Note: the PDK is modified. The flow below ran on ASAP7 with modified .lib files, in which the cells' delays, pin capacitances and power were randomly rescaled. The results are therefore not those of the original ASAP7. The other PDK files (.lef, .gds, wire RC) are unchanged.

`config.mk`:
```
export PLATFORM = asap7
export DESIGN_NAME = fft_power
export DESIGN_NICKNAME = d
export VERILOG_FILES = /design/src/rtl/fft_pkg.sv /design/src/rtl/cmag_sq.sv /design/src/rtl/fft_power.sv
export SDC_FILE = /design/constraint.sdc
export NUM_CORES = 2
export LEC_CHECK = 0
export ABC_AREA = 0
export BUFFER_PORTS_ARGS = -buffer_cell BUFx2_ASAP7_75t_R
export CAP_MARGIN = 20
export CORE_UTILIZATION = 50
export CORNER = TC
export CTS_CLUSTER_DIAMETER = 15
export DETAILED_ROUTE_END_ITERATION = 12
export GPL_TIMING_DRIVEN = 0
export PLACE_DENSITY = 0.71
export SKIP_CTS_REPAIR_TIMING = 1
export SLEW_MARGIN = 20
export SYNTH_ARGS = -nofsm -noshare
export SYNTH_HDL_FRONTEND = slang
export SYNTH_SLANG_ARGS = --single-unit
export TC_NLDM_LIB_FILES = /design/modified/asap7sc7p5t_AO_RVT_TT_nldm_211120.lib /design/modified/asap7sc7p5t_INVBUF_RVT_TT_nldm_220122.lib /design/modified/asap7sc7p5t_OA_RVT_TT_nldm_211120.lib /design/modified/asap7sc7p5t_SIMPLE_RVT_TT_nldm_211120.lib /design/modified/asap7sc7p5t_SEQ_RVT_TT_nldm_220123.lib
```
`constraint.sdc`:
```
# times in ps, capacitances in fF
create_clock -name clk_i -period 1290 [get_ports clk_i]
set_input_delay 64.5 -clock clk_i [delete_from_list [all_inputs] [get_ports clk_i]]
set_output_delay 64.5 -clock clk_i [all_outputs]
set_load 2 [all_outputs]
```
`src/rtl/fft_pkg.sv`:
```
// Shared constants and types for the FFT post-processing blocks.
//   FFT_N / FFT_HALF : transform length and size of the non-redundant half-spectrum.
//   fft_bin_t        : full-frame bin index (0..1023).
//   half_bin_t       : half-spectrum bin index (0..511).
//   IN_W_DEFAULT     : default width of one signed real/imag component.
package fft_pkg;

  localparam int unsigned FFT_N        = 1024;
  localparam int unsigned FFT_HALF     = 512;
  localparam int unsigned IN_W_DEFAULT = 24;

  typedef logic [9:0] fft_bin_t;
  typedef logic [8:0] half_bin_t;

endpackage

```
`src/rtl/cmag_sq.sv`:
```
// Registered squared-magnitude arithmetic for one complex sample per cycle.
// Stage registers hold re^2 and im^2 (plus valid/bin sideband); the sum of the
// two squares is presented combinationally so the caller can scale and
// saturate it into its own output register.
//   clk_i, rst_ni : clock, asynchronous active-low reset
//   en_i          : stage load enable (pipeline advance)
//   valid_i/bin_i : sideband of the incoming sample
//   re_i, im_i    : signed components
//   valid_o/bin_o : sideband of the registered squares
//   sum_o         : re^2 + im^2, unsigned, one bit wider than a single square
module cmag_sq
  import fft_pkg::*;
#(
  parameter int unsigned IN_W = IN_W_DEFAULT
) (
  input  logic                   clk_i,
  input  logic                   rst_ni,
  input  logic                   en_i,
  input  logic                   valid_i,
  input  half_bin_t              bin_i,
  input  logic signed [IN_W-1:0] re_i,
  input  logic signed [IN_W-1:0] im_i,
  output logic                   valid_o,
  output half_bin_t              bin_o,
  output logic [2*IN_W:0]        sum_o
);

  localparam int unsigned SqW = 2 * IN_W;

  logic signed [SqW-1:0] re_ext, im_ext;
  logic signed [SqW-1:0] re_sq_d, im_sq_d;
  logic [SqW-1:0]        re_sq_q, im_sq_q;
  logic                  valid_q;
  half_bin_t             bin_q;

  // Sign-extend before multiplying so the full-width product is exact; the most
  // negative input squares to 2^(2*IN_W-2), which still fits.
  always_comb begin
    re_ext  = {{IN_W{re_i[IN_W-1]}}, re_i};
    im_ext  = {{IN_W{im_i[IN_W-1]}}, im_i};
    re_sq_d = re_ext * re_ext;
    im_sq_d = im_ext * im_ext;
  end

  always_ff @(posedge clk_i or negedge rst_ni) begin
    if (!rst_ni) begin
      re_sq_q <= '0;
      im_sq_q <= '0;
      valid_q <= 1'b0;
      bin_q   <= '0;
    end else if (en_i) begin
      re_sq_q <= $unsigned(re_sq_d);
      im_sq_q <= $unsigned(im_sq_d);
      valid_q <= valid_i;
      bin_q   <= bin_i;
    end
  end

  assign sum_o   = {1'b0, re_sq_q} + {1'b0, im_sq_q};
  assign valid_o = valid_q;
  assign bin_o   = bin_q;

endmodule

```
`src/rtl/fft_power.sv`:
```
// Power spectrum of a 1024-point FFT output stream. Each accepted bin is
// squared (re^2 + im^2), right-shifted by SHIFT and saturated to OUT_W bits.
// Only bins 0..511 are forwarded; bins 512..1023 are accepted and dropped.
// Frame position comes only from an input handshake counter (no tlast).
// Optional peak tracker enabled by defining FFT_POWER_PEAK_EN.
//   clk_i, rst_ni             : clock, asynchronous active-low reset
//   din_valid_i/din_ready_o   : input stream handshake
//   din_data_i                : {imag, real}, each IN_W-bit two's complement
//   dout_valid_o/dout_ready_i : output stream handshake
//   dout_data_o               : scaled, saturated power
//   dout_bin_o                : bin index of dout_data_o
//   peak_valid_o              : one-cycle pulse after the bin 511 handshake
//   peak_bin_o/peak_pow_o     : strongest bin of the frame and its power
module fft_power
  import fft_pkg::*;
#(
  parameter int unsigned IN_W  = IN_W_DEFAULT,
  parameter int unsigned OUT_W = 32,
  parameter int unsigned SHIFT = 16
) (
  input  logic              clk_i,
  input  logic              rst_ni,
  input  logic              din_valid_i,
  output logic              din_ready_o,
  input  logic [2*IN_W-1:0] din_data_i,
  output logic              dout_valid_o,
  input  logic              dout_ready_i,
  output logic [OUT_W-1:0]  dout_data_o,
  output half_bin_t         dout_bin_o
`ifdef FFT_POWER_PEAK_EN
  ,
  output logic              peak_valid_o,
  output half_bin_t         peak_bin_o,
  output logic [OUT_W-1:0]  peak_pow_o
`endif
);

  // Sum width must exceed OUT_W for the saturation test below to be meaningful.
  localparam int unsigned SumW    = 2 * IN_W + 1;
  localparam half_bin_t   LastBin = half_bin_t'(FFT_HALF - 1);

  fft_bin_t               cnt_q, cnt_d;
  logic                   advance, in_hs, out_hs;

  logic                   s1_valid_q;
  logic signed [IN_W-1:0] s1_re_q, s1_im_q;
  half_bin_t              s1_bin_q;

  logic                   s2_valid;
  half_bin_t              s2_bin;
  logic [SumW-1:0]        s2_sum;
  logic [SumW-1:0]        shifted;
  logic [OUT_W-1:0]       pow_d;

  logic                   s3_valid_q;
  logic [OUT_W-1:0]       s3_data_q;
  half_bin_t              s3_bin_q;

  // Whole pipeline moves together; it only holds when S3 is full and blocked.
  assign advance = !s3_valid_q || dout_ready_i;
  assign in_hs   = din_valid_i && advance;
  assign out_hs  = s3_valid_q && dout_ready_i;

  assign din_ready_o = advance;

  // Input bin counter
  always_comb begin
    cnt_d = cnt_q;
    if (in_hs) begin
      cnt_d = cnt_q + fft_bin_t'(1);
    end
  end

  always_ff @(posedge clk_i or negedge rst_ni) begin
    if (!rst_ni) begin
      cnt_q <= '0;
    end else begin
      cnt_q <= cnt_d;
    end
  end

  // S1: capture components; upper half-spectrum enters as a bubble.
  always_ff @(posedge clk_i or negedge rst_ni) begin
    if (!rst_ni) begin
      s1_valid_q <= 1'b0;
      s1_re_q    <= '0;
      s1_im_q    <= '0;
      s1_bin_q   <= '0;
    end else if (advance) begin
      s1_valid_q <= in_hs && (cnt_q < fft_bin_t'(FFT_HALF));
      s1_re_q    <= din_data_i[IN_W-1:0];
      s1_im_q    <= din_data_i[2*IN_W-1:IN_W];
      s1_bin_q   <= cnt_q[8:0];
    end
  end

  // S2: squares
  cmag_sq #(
    .IN_W(IN_W)
  ) u_cmag_sq (
    .clk_i  (clk_i),
    .rst_ni (rst_ni),
    .en_i   (advance),
    .valid_i(s1_valid_q),
    .bin_i  (s1_bin_q),
    .re_i   (s1_re_q),
    .im_i   (s1_im_q),
    .valid_o(s2_valid),
    .bin_o  (s2_bin),
    .sum_o  (s2_sum)
  );

  // Scale and saturate into S3.
  always_comb begin
    shifted = s2_sum >> SHIFT;
    if (|(shifted >> OUT_W)) begin
      pow_d = '1;
    end else begin
      pow_d = shifted[OUT_W-1:0];
    end
  end

  always_ff @(posedge clk_i or negedge rst_ni) begin
    if (!rst_ni) begin
      s3_valid_q <= 1'b0;
      s3_data_q  <= '0;
      s3_bin_q   <= '0;
    end else if (advance) begin
      s3_valid_q <= s2_valid;
      s3_data_q  <= pow_d;
      s3_bin_q   <= s2_bin;
    end
  end

  assign dout_valid_o = s3_valid_q;
  assign dout_data_o  = s3_data_q;
  assign dout_bin_o   = s3_bin_q;

`ifdef FFT_POWER_PEAK_EN
  half_bin_t        max_bin_q, cand_bin;
  logic [OUT_W-1:0] max_pow_q, cand_pow;
  logic             peak_valid_q;
  half_bin_t        peak_bin_q;
  logic [OUT_W-1:0] peak_pow_q;

  // Bin 0 reseeds each frame; strict '>' keeps the lowest bin on ties.
  always_comb begin
    cand_bin = max_bin_q;
    cand_pow = max_pow_q;
    if ((s3_bin_q == '0) || (s3_data_q > max_pow_q)) begin
      cand_bin = s3_bin_q;
      cand_pow = s3_data_q;
    end
  end

  always_ff @(posedge clk_i or negedge rst_ni) begin
    if (!rst_ni) begin
      max_bin_q    <= '0;
      max_pow_q    <= '0;
      peak_valid_q <= 1'b0;
      peak_bin_q   <= '0;
      peak_pow_q   <= '0;
    end else begin
      peak_valid_q <= 1'b0;
      if (out_hs) begin
        max_bin_q <= cand_bin;
        max_pow_q <= cand_pow;
        if (s3_bin_q == LastBin) begin
          peak_bin_q   <= cand_bin;
          peak_pow_q   <= cand_pow;
          peak_valid_q <= 1'b1;
        end
      end
    end
  end

  assign peak_valid_o = peak_valid_q;
  assign peak_bin_o   = peak_bin_q;
  assign peak_pow_o   = peak_pow_q;
`endif

endmodule

```
`asap7_excerpts/config.mk`:
```
# Excerpt of asap7/config.mk
# A value set with ?= is a default, which the design's own settings replace.
export DONT_USE_CELLS          = *x1p*_ASAP7* *xp*_ASAP7*
export DONT_USE_CELLS          += SDF* ICG*
export PLACE_DENSITY ?= 0.60
export MIN_ROUTING_LAYER       ?= M2
export MIN_CLK_ROUTING_LAYER   ?= M4
export MAX_ROUTING_LAYER       ?= M7
```
`asap7_excerpts/tech.lef`:
```
# Excerpt of asap7/lef/asap7_tech_1x_201209.lef
LAYER M1
  TYPE ROUTING ;
  DIRECTION VERTICAL ;
  PITCH 0.036 ;
  WIDTH 0.018 ;
END M1
LAYER M2
  TYPE ROUTING ;
  DIRECTION HORIZONTAL ;
  WIDTH 0.018 ;
  PITCH 0.045 0.036 ;
END M2
LAYER M3
  TYPE ROUTING ;
  DIRECTION VERTICAL ;
  PITCH 0.036 ;
  WIDTH 0.018 ;
END M3
LAYER M4
  TYPE ROUTING ;
  DIRECTION HORIZONTAL ;
  PITCH 0.048 ;
  WIDTH 0.024 ;
END M4
LAYER M5
  TYPE ROUTING ;
  DIRECTION VERTICAL ;
  PITCH 0.048 ;
  WIDTH 0.024 ;
END M5
LAYER M6
  TYPE ROUTING ;
  DIRECTION HORIZONTAL ;
  PITCH 0.064 ;
  WIDTH 0.032 ;
END M6
LAYER M7
  TYPE ROUTING ;
  DIRECTION VERTICAL ;
  PITCH 0.064 ;
  WIDTH 0.032 ;
  TYPE ROUTING ;
  DIRECTION VERTICAL ;
END M7
# Excerpt of asap7/lef/asap7sc7p5t_28_R_1x_220121a.lef
SITE asap7sc7p5t
  CLASS CORE ;
  SIZE 0.054 BY 0.270 ;
END asap7sc7p5t
```
`asap7_excerpts/setRC.tcl`:
```
# Excerpt of asap7/setRC.tcl
# kohm/um and fF/um, for estimates until the routed wires are extracted.
set_layer_rc -layer M2 -resistance 4.62311E-02 -capacitance 1.84542E-01
set_layer_rc -layer M3 -resistance 3.63251E-02 -capacitance 1.53955E-01
set_layer_rc -layer M4 -resistance 2.03083E-02 -capacitance 1.89434E-01
set_layer_rc -layer M5 -resistance 1.93005E-02 -capacitance 1.71593E-01
set_layer_rc -layer M6 -resistance 1.18619E-02 -capacitance 1.76146E-01
set_layer_rc -layer M7 -resistance 1.25311E-02 -capacitance 1.47030E-01
set_wire_rc -signal -resistance 3.23151E-02 -capacitance 1.73323E-01
set_wire_rc -clock -resistance 5.13971E-02 -capacitance 1.44549E-01
```
`asap7_excerpts/modified/cells.lib`:
```
/* Modified .lib (not the original ASAP7 values) */
/* An excerpt, not the whole library; the values are the modified ones that the flow read. Cells:
   for some kinds of gate, the type with the most total area after synthesis. It also covers part of
   the worst setup path after synthesis. Delay tables are given for some arcs of that path, cut to
   the rows and columns near its slews and loads. Where several tables fit an arc's edges, the
   slowest sets its delay; tables that set no delay on this path are left out. The other tables are
   samples, cut to their first index points. All files have the units and conditions of the first.
   Other cells, attributes and tables are omitted. */
/* /design/modified/asap7sc7p5t_AO_RVT_TT_nldm_211120.lib (modified) */
library (asap7sc7p5t_AO_RVT_TT_nldm_211120) {
  delay_model : table_lookup;
  capacitive_load_unit (1,ff);
  leakage_power_unit : "1pW";
  time_unit : "1ps";
  voltage_unit : "1V";
  input_threshold_pct_fall : 50;
  input_threshold_pct_rise : 50;
  nom_voltage : 0.7;
  output_threshold_pct_fall : 50;
  output_threshold_pct_rise : 50;
  slew_lower_threshold_pct_fall : 10;
  slew_lower_threshold_pct_rise : 10;
  slew_upper_threshold_pct_fall : 90;
  slew_upper_threshold_pct_rise : 90;
  lu_table_template (delay_template_7x7_x1) {
    variable_1 : input_net_transition;
    variable_2 : total_output_net_capacitance;
  }
  cell (AO21x1_ASAP7_75t_R) {
    area : 0.08748;
    leakage_power () {
      value : 81.2931;
    }
    pin (Y) {
      direction : output;
      function : "(A1 * A2) + (B)";
      timing () {
        related_pin : "A1";
        timing_sense : positive_unate;
        timing_type : combinational;
        cell_rise (delay_template_7x7_x1) {
          index_1 ("5, 10");
          index_2 ("0.72, 1.44");
          values ( \
            "12.6214, 15.0986", \
            "13.46, 15.9361" \
          );
        }
      }
    }
    pin (A1) {
      direction : input;
      capacitance : 0.606067;
    }
    pin (A2) {
      direction : input;
      capacitance : 0.621322;
    }
    pin (B) {
      direction : input;
      capacitance : 0.622103;
    }
  }
}
/* /design/modified/asap7sc7p5t_INVBUF_RVT_TT_nldm_220122.lib (modified) */
library (asap7sc7p5t_INVBUF_RVT_TT_nldm_211120) {
  lu_table_template (delay_template_7x7_x1) {
    variable_1 : input_net_transition;
    variable_2 : total_output_net_capacitance;
  }
  cell (BUFx2_ASAP7_75t_R) {
    area : 0.0729;
    leakage_power () {
      value : 118.691;
    }
    pin (Y) {
      direction : output;
      function : "A";
      timing () {
        related_pin : "A";
        timing_sense : positive_unate;
        timing_type : combinational;
        cell_fall (delay_template_7x7_x1) {
          index_1 ("20, 40, 80");
          index_2 ("5.76, 11.52");
          values ( \
            "34.5767, 45.1399", \
            "41.8022, 52.2973", \
            "51.9489, 62.5573" \
          );
        }
      }
    }
    pin (A) {
      direction : input;
      capacitance : 0.630449;
    }
  }
  cell (INVx1_ASAP7_75t_R) {
    area : 0.04374;
    leakage_power () {
      value : 35.8112;
    }
    pin (Y) {
      direction : output;
      function : "!A";
      timing () {
        related_pin : "A";
        timing_sense : negative_unate;
        timing_type : combinational;
        cell_rise (delay_template_7x7_x1) {
          index_1 ("10, 20, 40, 80");
          index_2 ("1.44, 2.88, 5.76");
          values ( \
            "11.9644, 17.8323, 29.6001", \
            "15.7267, 21.7995, 33.4312", \
            "21.3196, 29.0832, 41.1608", \
            "28.967, 39.9029, 55.9492" \
          );
        }
      }
    }
    pin (A) {
      direction : input;
      capacitance : 0.768711;
    }
  }
}
/* /design/modified/asap7sc7p5t_OA_RVT_TT_nldm_211120.lib (modified) */
library (asap7sc7p5t_OA_RVT_TT_nldm_211120) {
  lu_table_template (delay_template_7x7_x1) {
    variable_1 : input_net_transition;
    variable_2 : total_output_net_capacitance;
  }
  cell (OA211x2_ASAP7_75t_R) {
    area : 0.11664;
    pin (Y) {
      direction : output;
      function : "(A1 * B * C) + (A2 * B * C)";
      timing () {
        related_pin : "B";
        timing_sense : positive_unate;
        timing_type : combinational;
        when : "(A1 * A2 * C)";
        cell_fall (delay_template_7x7_x1) {
          index_1 ("10, 20");
          index_2 ("1.44, 2.88");
          values ( \
            "50.8329, 56.4118", \
            "55.3874, 60.9394" \
          );
        }
      }
    }
    pin (A1) {
      direction : input;
      capacitance : 0.551544;
    }
    pin (A2) {
      direction : input;
      capacitance : 0.584106;
    }
    pin (B) {
      direction : input;
      capacitance : 0.445008;
    }
    pin (C) {
      direction : input;
      capacitance : 0.457033;
    }
  }
  cell (OA21x2_ASAP7_75t_R) {
    area : 0.10206;
    leakage_power () {
      value : 213.386;
    }
    pin (Y) {
      direction : output;
      function : "(A1 * B) + (A2 * B)";
    }
    pin (A1) {
      direction : input;
      capacitance : 0.626793;
    }
    pin (A2) {
      direction : input;
      capacitance : 0.660927;
    }
    pin (B) {
      direction : input;
      capacitance : 0.647099;
    }
  }
}
/* /design/modified/asap7sc7p5t_SIMPLE_RVT_TT_nldm_211120.lib (modified) */
library (asap7sc7p5t_SIMPLE_RVT_TT_nldm_211120) {
  lu_table_template (delay_template_7x7_x1) {
    variable_1 : input_net_transition;
    variable_2 : total_output_net_capacitance;
  }
  power_lut_template (power_template_7x7_x1) {
    variable_1 : input_transition_time;
    variable_2 : total_output_net_capacitance;
  }
  cell (AND2x2_ASAP7_75t_R) {
    area : 0.08748;
    leakage_power () {
      value : 124.322;
    }
    pin (Y) {
      direction : output;
      function : "(A * B)";
      timing () {
        related_pin : "A";
        timing_sense : positive_unate;
        timing_type : combinational;
        cell_rise (delay_template_7x7_x1) {
          index_1 ("5, 10, 20");
          index_2 ("1.44, 2.88, 5.76");
          values ( \
            "15.1086, 17.8946, 22.7351", \
            "16.0504, 18.828, 23.6871", \
            "17.8454, 20.6182, 25.4649" \
          );
        }
      }
    }
    pin (A) {
      direction : input;
      capacitance : 0.492993;
    }
    pin (B) {
      direction : input;
      capacitance : 0.536848;
    }
  }
  cell (FAx1_ASAP7_75t_R) {
    area : 0.20412;
    leakage_power () {
      value : 216.433;
    }
    pin (CON) {
      direction : output;
      function : "(!A * !B) + (!A * !CI) + (!B * !CI)";
      timing () {
        related_pin : "CI";
        timing_sense : negative_unate;
        timing_type : combinational;
        when : "(!A * B)";
        cell_rise (delay_template_7x7_x1) {
          index_1 ("10, 20");
          index_2 ("2.88, 5.76, 11.52");
          values ( \
            "50.739, 81.7954, 143.147", \
            "54.9409, 85.9425, 147.27" \
          );
        }
      }
      internal_power () {
        related_pin : "CI";
        when : "(!A * B)";
        rise_power (power_template_7x7_x1) {
          index_1 ("5, 10, 20");
          index_2 ("0.72, 1.44");
          values ( \
            "0.128502, 0.129001", \
            "0.127593, 0.128032", \
            "0.124819, 0.126152" \
          );
        }
      }
    }
    pin (SN) {
      direction : output;
      function : "(A * B * !CI) + (A * !B * CI) + (!A * B * CI) + (!A * !B * !CI)";
    }
    pin (A) {
      direction : input;
      capacitance : 1.73561;
    }
    pin (B) {
      direction : input;
      capacitance : 1.89687;
    }
    pin (CI) {
      direction : input;
      capacitance : 1.41974;
    }
  }
  cell (NAND2x1_ASAP7_75t_R) {
    area : 0.08748;
    leakage_power () {
      value : 72.9884;
    }
    pin (Y) {
      direction : output;
      function : "(!A) + (!B)";
      timing () {
        related_pin : "A";
        timing_sense : negative_unate;
        timing_type : combinational;
        cell_rise (delay_template_7x7_x1) {
          index_1 ("5, 10");
          index_2 ("0.72, 1.44, 2.88");
          values ( \
            "7.67905, 9.87256, 14.1509", \
            "8.94845, 11.214, 15.478" \
          );
        }
      }
    }
    pin (A) {
      direction : input;
      capacitance : 1.17832;
    }
    pin (B) {
      direction : input;
      capacitance : 1.17849;
    }
  }
  cell (NOR2x1_ASAP7_75t_R) {
    area : 0.08748;
    leakage_power () {
      value : 82.8834;
    }
    pin (Y) {
      direction : output;
      function : "(!A * !B)";
      timing () {
        related_pin : "A";
        timing_sense : negative_unate;
        timing_type : combinational;
        cell_rise (delay_template_7x7_x1) {
          index_1 ("5, 10");
          index_2 ("0.72, 1.44");
          values ( \
            "7.78677, 10.1407", \
            "9.04829, 11.4208" \
          );
        }
      }
    }
    pin (A) {
      direction : input;
      capacitance : 1.16158;
    }
    pin (B) {
      direction : input;
      capacitance : 1.17993;
    }
  }
  cell (OR2x2_ASAP7_75t_R) {
    area : 0.08748;
    leakage_power () {
      value : 99.1228;
    }
    pin (Y) {
      direction : output;
      function : "(A) + (B)";
    }
    pin (A) {
      direction : input;
      capacitance : 0.516851;
    }
    pin (B) {
      direction : input;
      capacitance : 0.531179;
    }
  }
  cell (OR3x1_ASAP7_75t_R) {
    area : 0.08748;
    pin (Y) {
      direction : output;
      function : "(A) + (B) + (C)";
      timing () {
        related_pin : "C";
        timing_sense : positive_unate;
        timing_type : combinational;
        cell_fall (delay_template_7x7_x1) {
          index_1 ("10, 20");
          index_2 ("0.72, 1.44, 2.88");
          values ( \
            "30.5277, 34.3043, 40.5521", \
            "32.7206, 36.492, 42.7139" \
          );
        }
      }
    }
    pin (A) {
      direction : input;
      capacitance : 0.603339;
    }
    pin (B) {
      direction : input;
      capacitance : 0.564123;
    }
    pin (C) {
      direction : input;
      capacitance : 0.564415;
    }
  }
  cell (TIEHIx1_ASAP7_75t_R) {
    area : 0.04374;
    leakage_power () {
      value : 0.99959;
    }
    pin (H) {
      direction : output;
      function : "1";
    }
  }
  cell (XNOR2x2_ASAP7_75t_R) {
    area : 0.16038;
    leakage_power () {
      value : 134.826;
    }
    pin (Y) {
      direction : output;
      function : "(A * B) + (!A * !B)";
      internal_power () {
        related_pin : "B";
        when : "!A";
        rise_power (power_template_7x7_x1) {
          index_1 ("5, 10, 20");
          index_2 ("1.44, 2.88, 5.76");
          values ( \
            "0.259536, 0.26369, 0.267772", \
            "0.257438, 0.26142, 0.265352", \
            "0.254348, 0.25833, 0.262486" \
          );
        }
      }
    }
    pin (A) {
      direction : input;
      capacitance : 0.962928;
    }
    pin (B) {
      direction : input;
      capacitance : 0.930945;
    }
  }
  cell (XOR2x2_ASAP7_75t_R) {
    area : 0.16038;
    pin (Y) {
      direction : output;
      function : "(A * !B) + (!A * B)";
      timing () {
        related_pin : "B";
        timing_sense : negative_unate;
        timing_type : combinational;
        when : "A";
        cell_rise (delay_template_7x7_x1) {
          index_1 ("5, 10, 20");
          index_2 ("1.44, 2.88");
          values ( \
            "29.6064, 33.0556", \
            "31.1902, 34.6396", \
            "34.3429, 37.7918" \
          );
        }
      }
    }
    pin (A) {
      direction : input;
      capacitance : 0.911629;
    }
    pin (B) {
      direction : input;
      capacitance : 0.962311;
    }
  }
}
/* /design/modified/asap7sc7p5t_SEQ_RVT_TT_nldm_220123.lib (modified) */
library (asap7sc7p5t_SEQ_RVT_TT_nldm_220123) {
  lu_table_template (delay_template_7x7) {
    variable_1 : input_net_transition;
    variable_2 : total_output_net_capacitance;
  }
  power_lut_template (passive_power_template_7x1) {
    variable_1 : input_transition_time;
  }
  cell (DFFASRHQNx1_ASAP7_75t_R) {
    area : 0.37908;
    leakage_power () {
      value : 178.904;
    }
    pin (QN) {
      direction : output;
      function : "IQN";
      timing () {
        related_pin : "CLK";
        timing_sense : non_unate;
        timing_type : rising_edge;
        cell_fall (delay_template_7x7) {
          index_1 ("5, 10");
          index_2 ("2.88, 5.76");
          values ( \
            "79.315, 95.1615", \
            "81.3556, 97.2019" \
          );
        }
      }
    }
    pin (CLK) {
      direction : input;
      capacitance : 0.560108;
      internal_power () {
        when : "(!D * !RESETN * !SETN * !QN)";
        rise_power (passive_power_template_7x1) {
          index_1 ("5, 10, 20");
          values ( \
            "0.234972, 0.232415, 0.228121" \
          );
        }
      }
    }
    pin (D) {
      direction : input;
      capacitance : 0.679632;
    }
    pin (RESETN) {
      direction : input;
      capacitance : 0.895146;
    }
    pin (SETN) {
      direction : input;
      capacitance : 1.30613;
    }
    ff (IQN,IQNN) {
      clear : "!SETN";
      clocked_on : "CLK";
      next_state : "!D";
      preset : "!RESETN";
    }
  }
}
```
(results with the modified .lib)
-- After elaboration in Yosys (flattened, before gate mapping)
Cells that the tools add are included.
- register bits: 216
- bits of input ports: 52
- word-level logic and storage cells: 22
- $add $sub $neg: 2
- multiply operators: 2
- $lt $le $gt $ge: 1
- mux-type cells: 1
- reduce and logical (&&, ||, !) cells: 4
- operators by type and width (operator ; number):
    $mul A24 B24 Y48 ; 2
    $add A48 B48 Y49 ; 1
    $mux W32 ; 1
    $add A10 B1 Y10 const B ; 1
    $lt A10 B10 Y1 const B ; 1
    $logic_and A1 B1 Y1 ; 2
    $logic_not A1 Y1 ; 1
    $logic_or A1 B1 Y1 ; 1

-- Depth between registers and ports, before layout
- word-level depth: 4
- gate-level depth with buffers: 29

-- Modules after synthesis
From an unflattened synthesis, not the netlist that was laid out.
- cells, all modules: 5957
- area total of the unflattened synthesis: 701.837 um^2
- modules (own cells, without submodules) (module ; instances ; cells an instance ; area an instance (um^2) ; seq. area each (um^2)):
    cmag_sq ; 1 ; 5497 ; 632.655 ; 39.424
    fft_power ; 1 ; 460 ; 69.182 ; 41.699

-- Least setup slack after synthesis
No wires, ideal clock.
- kind: register to register
- start: register s1_im_q[3]
- end: register u_cmag_sq.im_sq_q[46]
- arrival: 1393.9 ps
- setup slack: -130.0 ps
- stages on the path, launching flop included: 28
- clock period less this slack: 1420.0 ps
- cells stage by stage: DFFASRHQNx1 -> BUFx2 -> BUFx2 -> BUFx2 -> BUFx2 -> OR2x2 -> FAx1 -> FAx1 -> INVx1 -> FAx1 -> INVx1 -> FAx1 -> INVx1 -> FAx1 -> INVx1 -> FAx1 -> INVx1 -> FAx1 -> OR2x2 -> MAJx2 -> OA21x2 -> OR3x1 -> OA211x2 -> OA21x2 -> OA211x2 -> OA211x2 -> XOR2x2 -> OA21x2
- word-level cells in the longest chain between the ends: 1
- RTL lines (item ; line ; source):
    start, declared ; fft_power.sv:46 ; logic signed [IN_W-1:0] s1_re_q, s1_im_q;
    start signal, assigned ; fft_power.sv:92 ; s1_im_q <= din_data_i[2*IN_W-1:IN_W];
    $mul A24 B24 Y48 ; cmag_sq.sv:42 ; im_sq_d = im_ext * im_ext;
    end signal, assigned ; cmag_sq.sv:53 ; im_sq_q <= $unsigned(im_sq_d);
    end, declared ; cmag_sq.sv:32 ; logic [SqW-1:0] re_sq_q, im_sq_q;
Every way passes these cells.
A chain may end at the register's enable or synchronous reset.

-- Worst setup path in the final report
- start: register s1_im_q[1]
- end: register u_cmag_sq.im_sq_q[45]
Same word-level chain as after synthesis.

-- The excerpt's cells in the synthesized netlist
- cells by type (cell ; number ; area (um^2)):
    FAx1 ; 752 ; 153.498
    XNOR2x2 ; 586 ; 93.983
    DFFASRHQNx1 ; 212 ; 80.365
    INVx1 ; 1367 ; 59.793
    NOR2x1 ; 642 ; 56.162
    XOR2x2 ; 307 ; 49.237
    AND2x2 ; 248 ; 21.695
    AO21x1 ; 205 ; 17.933
    BUFx2 ; 225 ; 16.402
    OR2x2 ; 181 ; 15.834
    NAND2x1 ; 175 ; 15.309
    OA21x2 ; 126 ; 12.860
    OR3x1 ; 68 ; 5.949
    OA211x2 ; 46 ; 5.365
    TIEHIx1 ; 1 ; 0.044
    types not in the excerpt (26) ; 650 ; 83.500
    all cells ; 5791 ; 687.928

-- Worst setup path after synthesis, arc by arc
No wires, ideal clock.
- kind: register to register
- launch clock arrival: 0.0 ps
- arc by arc (cell ; arc ; edge in and out ; input transition (ps) ; fanout ; load (fF) ; cell delay (ps)):
    DFFASRHQNx1 ; CLK->QN ; rise->fall ; 0.0 ; 7 ; 4.29 ; 85.0
    BUFx2 ; A->Y ; fall->fall ; 55.6 ; 10 ; 7.84 ; 49.6
    BUFx2 ; A->Y ; fall->fall ; 34.0 ; 10 ; 8.91 ; 45.4
    BUFx2 ; A->Y ; fall->fall ; 37.0 ; 10 ; 9.84 ; 48.2
    BUFx2 ; A->Y ; fall->fall ; 40.3 ; 10 ; 7.67 ; 45.4
    OR2x2 ; A->Y ; fall->fall ; 32.8 ; 1 ; 1.42 ; 31.7
    FAx1 ; CI->CON ; fall->rise ; 12.7 ; 2 ; 3.79 ; 61.7
    FAx1 ; CON->SN ; rise->fall ; 114.3 ; 2 ; 3.79 ; 71.9
    FAx1 ; B->CON ; fall->rise ; 107.1 ; 2 ; 1.73 ; 77.5
    FAx1 ; CON->SN ; rise->fall ; 94.5 ; 1 ; 0.77 ; 34.8
    INVx1 ; A->Y ; fall->rise ; 55.8 ; 1 ; 1.73 ; 26.2
    FAx1 ; A->SN ; rise->fall ; 30.3 ; 1 ; 0.77 ; 62.0
    [... 8 more ...] ; - ; - ; - ; - ; - ; -
    INVx1 ; A->Y ; fall->rise ; 38.4 ; 1 ; 1.90 ; 23.3
    FAx1 ; B->SN ; rise->fall ; 27.1 ; 3 ; 2.56 ; 106.3
    OR2x2 ; B->Y ; fall->fall ; 79.0 ; 1 ; 0.91 ; 42.1
    MAJx2 ; C->Y ; fall->fall ; 12.5 ; 2 ; 1.30 ; 39.6
    OA21x2 ; B->Y ; fall->fall ; 18.0 ; 2 ; 1.04 ; 28.6
    OR3x1 ; C->Y ; fall->fall ; 13.9 ; 1 ; 0.44 ; 29.9
    OA211x2 ; B->Y ; fall->fall ; 10.6 ; 1 ; 0.64 ; 48.0
    OA21x2 ; B->Y ; fall->fall ; 17.7 ; 3 ; 2.01 ; 31.3
    OA211x2 ; A1->Y ; fall->fall ; 18.7 ; 3 ; 2.14 ; 50.9
    OA211x2 ; A1->Y ; fall->fall ; 24.8 ; 1 ; 0.95 ; 48.5
    XOR2x2 ; B->Y ; fall->rise ; 19.2 ; 1 ; 0.66 ; 32.2
    OA21x2 ; A2->Y ; rise->rise ; 8.6 ; 1 ; 0.68 ; 27.0
- arrival: 1393.9 ps
- data required time: 1263.9 ps
- setup slack: -130.0 ps

(results with the modified .lib)
==> results.sh <==
export IMPL_status="finished, violations left"
export IMPL_failed_checks="negative setup slack"
export IMPL_endpoint_kind="flip-flop"
export IMPL_relSlewSlack_pct=46.3
export IMPL_synth_async_reset_ratio_pct=100
export IMPL_critPathArrivalTime_ps=1422
export IMPL_critPathCapture="u_cmag_sq.im_sq_q[45]$_DFFE_PN0P_"
export IMPL_vias=49665
export IMPL_rsz0062_at_grt="yes"
export IMPL_path_buf_inv=7
export IMPL_final_cell_area_sq_um=777
export IMPL_critPathMaxFanout=5
export IMPL_core_area_sq_um=1370
export IMPL_finalHoldViolCount=0
export IMPL_path_common_cell="FAx1"
export IMPL_final_net_count=7364
export IMPL_cts_tree="done"
export IMPL_drt_iter0_drc=1088
export IMPL_r2r_slack_ps=-44
export IMPL_period_needed_ps=1334
export IMPL_slew_violations=0
export IMPL_cp_num_cells=25
export IMPL_fillCellCount=6843
export IMPL_cp_top_family="adder cells"
export IMPL_cts_buffers=18
export IMPL_synth_largest_area_cell="FAx1"
export IMPL_clk_pin_slew_worst_paths_ps=21
export IMPL_grt_pass1_wl_microns=24800
export IMPL_hold_class="in -> reg"
export IMPL_drt_wl_total_microns=17000
export IMPL_cp_startpoint="s1_im_q[1]$_DFFE_PN0P_"
export IMPL_r2r_start="s1_im_q[1]$_DFFE_PN0P_"
export IMPL_place_ws_ps=-241
export IMPL_hpwl_microns=13700
export IMPL_synth_area_per_cell_sq_um=0.119
export IMPL_gp_congestion=0.660
export IMPL_drc=0
export IMPL_max_stage_delay_ps=152
export IMPL_placed_area_sq_um=717
export IMPL_ant_nets=0
export IMPL_avgRoutedWirePerCell_microns=2.46
export IMPL_worst_slew_pin_slew_ps=172
export IMPL_synth_top_area_share_pct=22.3
export IMPL_drive_above_1_share_pct=41.9
export IMPL_overflow=0
export IMPL_synthTopCellsByArea="FAx1 22%, XNOR2x2 14%, DFFASRHQNx1 12%, INVx1 8.7%, NOR2x1 8.2%"
export IMPL_grt_pass1_vias=44153
export IMPL_num_io_pins=95
export IMPL_fmax_mhz=750
export IMPL_final_setup_viol_count=7
export IMPL_reg2reg_depth=25
export IMPL_start_util_pct=50.2
export IMPL_die_x_microns=39.1
export IMPL_synthFlopType="DFFASRHQNx1"
export IMPL_area_delta_synth_final_pct=12.9
export IMPL_grt_use_total_pct=12.9
export IMPL_rows=137
export IMPL_path_class="reg -> reg"
export IMPL_cts_sinks=212
export IMPL_post_drt_via_cell_ratio=7.18
export IMPL_clock_path_buffers=3
export IMPL_setup_worst_path_start_class="flip-flop"
export IMPL_worstPathRequired_ps=1378
export IMPL_portBuffers=94
export IMPL_clk_latency_ps=113
export IMPL_rr_endpoint="u_cmag_sq.im_sq_q[45]$_DFFE_PN0P_"
export IMPL_crit_slowest_cell="FAx1"
export IMPL_root_buffer="BUFx8"
export IMPL_yosysWarnings=1
export IMPL_synth_area_sq_um=688
export IMPL_yosysUniqueCellTypes=41
export IMPL_yosysSeqAreaShare_pct=11.7
export IMPL_finClkSkew_ps=13.3
export IMPL_synthCells=5791
export IMPL_min_period_over_period_pct=103
export IMPL_utilization_pct=56.7
export IMPL_htreeDepth=1
export IMPL_dieArea_sq_um=1530
export IMPL_n_antenna_cell=0
export IMPL_setup_slack_ps=-44.1
export IMPL_fp_dieH_microns=39.1
export IMPL_grt_max_degree=62
export IMPL_synth_seq_cells=212
export IMPL_maxCapViolations=0
export IMPL_first_pass_iters=4
## cell families (layout without fill, tap and decap cells)
group / after synthesis / count (layout) / synth area share (%)
adder cells (fa/ha/maj): 1157 / 1157 / 30.0
other: 1 / 212 / 0.00636
flip-flops: 212 / 212 / 11.7
AND/OR/NAND/NOR: 1398 / 1398 / 17.9
AO/OA/AOI/OAI: 534 / 534 / 8.38
buffers and inverters: 1595 / 2164 / 11.1
XOR/XNOR: 894 / 894 / 20.8
## cell usage after synthesis, types with 3 or more instances
master          n
OR2x2         181
FAx1          752
AOI21x1        39
OR4x1          12
AO21x1        205
AO221x1         7
AO22x1          7
BUFx2         225
AO32x1          6
MAJx2         405
NAND3x1         4
AND4x1         11
NAND2x1       175
AND5x1          3
OA22x2          6
OAI22x1         3
OAI21x1        31
OA31x2          5
AND3x1         48
OA21x2        126
XNOR2x2       586
OR3x1          68
OR5x1           4
XOR2x2        307
AOI22x1        27
AOI211x1        7
OA211x2        46
AND2x2        248
NOR2x1        642
DFFASRHQNx1   212
OA33x2         14
INVx1        1367
## tightest hold or removal path, cell delays in order
cell and delay [ps]:
BUFx2 16, BUFx2 19, BUFx2 19, AO21x1 15
## registers in the layout, indices dropped and copies added (netlist names), 9 cells and up
register	count
s1_im_q	24
s1_re_q	24
dout_data_o	32
dout_bin_o	9
cnt_q	10
u_cmag_sq.re_sq_q	46
u_cmag_sq.bin_o	9
u_cmag_sq.im_sq_q	46
s1_bin_q	9
## worst min path at each step
| stage | startpoint | endpoint | slack (ps) | cells after the start |
|---|---|---|---|---|
| after floorplan | rst_ni | cnt_q[0]$_DFFE_PN0P_ | 40 | 0 |
| after global placement | s1_bin_q[7]$_DFFE_PN0P_ | u_cmag_sq.bin_o[7]$_DFFE_PN0P_ | 62 | 1 |
| after detailed placement | s1_bin_q[6]$_DFFE_PN0P_ | u_cmag_sq.bin_o[6]$_DFFE_PN0P_ | 64 | 1 |
| after CTS | rst_ni | s1_im_q[18]$_DFFE_PN0P_ | -48 | 1 |
| after global routing | din_valid_i | s1_valid_q$_DFFE_PN0P_ | -0.03 | 4 |
| final | din_data_i[9] | s1_re_q[9]$_DFFE_PN0P_ | 6 | 4 |
## metal layers
layer	wire length (microns)	part of all wire (%)	GRT usage [%]	vias to the layer above
M7	17	0.10	0.0797	-
M6	16	0.094	0	6
M5	384	2.3	1.46	20
M4	2220	13	3.52	305
M3	9050	53	28.8	3605
M2	5310	31	28.8	28810
M1	-	-	-	16919
## metrics by stage
stage / hold WS (ps) / std cells / setup TNS, ps
after floorplan: 39.5 / 6002 / -87.8
after global placement: 62.5 / 6439 / -6382
after detailed placement: 63.7 / 6446 / -6593
after CTS: -47.5 / 6477 / -7316
after global routing: -0.0275 / 6914 / -755
final: 5.68 / 6914 / -173
## cell type report
cell class / count / area, sq um / area share (%)
Tie cell: 212 / 9.27 / 1.19
Sequential cell: 212 / 80.4 / 10.3
Tap cell: 343 / 10.0 / 1.29
Clock inverter: 11 / 2.87 / 0.370
Buffer: 225 / 30.2 / 3.88
Inverter: 1367 / 60.0 / 7.72
Multi-Input combinational cell: 3983 / 532 / 68.5
Clock buffer: 20 / 5.85 / 0.753
Timing Repair Buffer: 541 / 46.3 / 5.96
## cells in the final DEF (no fill, tap or decap), types with 4 or more instances in the layout
| cell | instances |
|---|---|
| TIEHIx1 | 212 |
| OA211x2 | 46 |
| OR4x1 | 12 |
| AOI21x1 | 39 |
| AO221x1 | 7 |
| OA33x2 | 14 |
| OA21x2 | 126 |
| AO22x1 | 7 |
| OR5x1 | 4 |
| BUFx16f | 15 |
| BUFx12f | 46 |
| BUFx8 | 5 |
| BUFx4f | 22 |
| BUFx24 | 4 |
| AO21x1 | 204 |
| BUFx3 | 347 |
| NAND3x1 | 4 |
| NOR2x1 | 628 |
| BUFx6f | 61 |
| AO32x1 | 6 |
| INVx2 | 11 |
| AND3x1 | 48 |
| XOR2x2 | 307 |
| OR3x1 | 68 |
| INVx1 | 1356 |
| FAx1 | 752 |
| AND2x2 | 248 |
| BUFx2 | 281 |
| XNOR2x2 | 586 |
| MAJx2 | 405 |
| NOR2x2 | 14 |
| AOI22x1 | 27 |
| OR2x2 | 180 |
| AOI211x1 | 7 |
| OAI21x1 | 31 |
| AND4x1 | 11 |
| NAND2x1 | 173 |
| OA22x2 | 6 |
| OA31x2 | 5 |
| DFFASRHQNx1 | 212 |
Power is not shown: default switching activity piles up to over one toggle a cycle in this logic, so the estimate is an artifact.
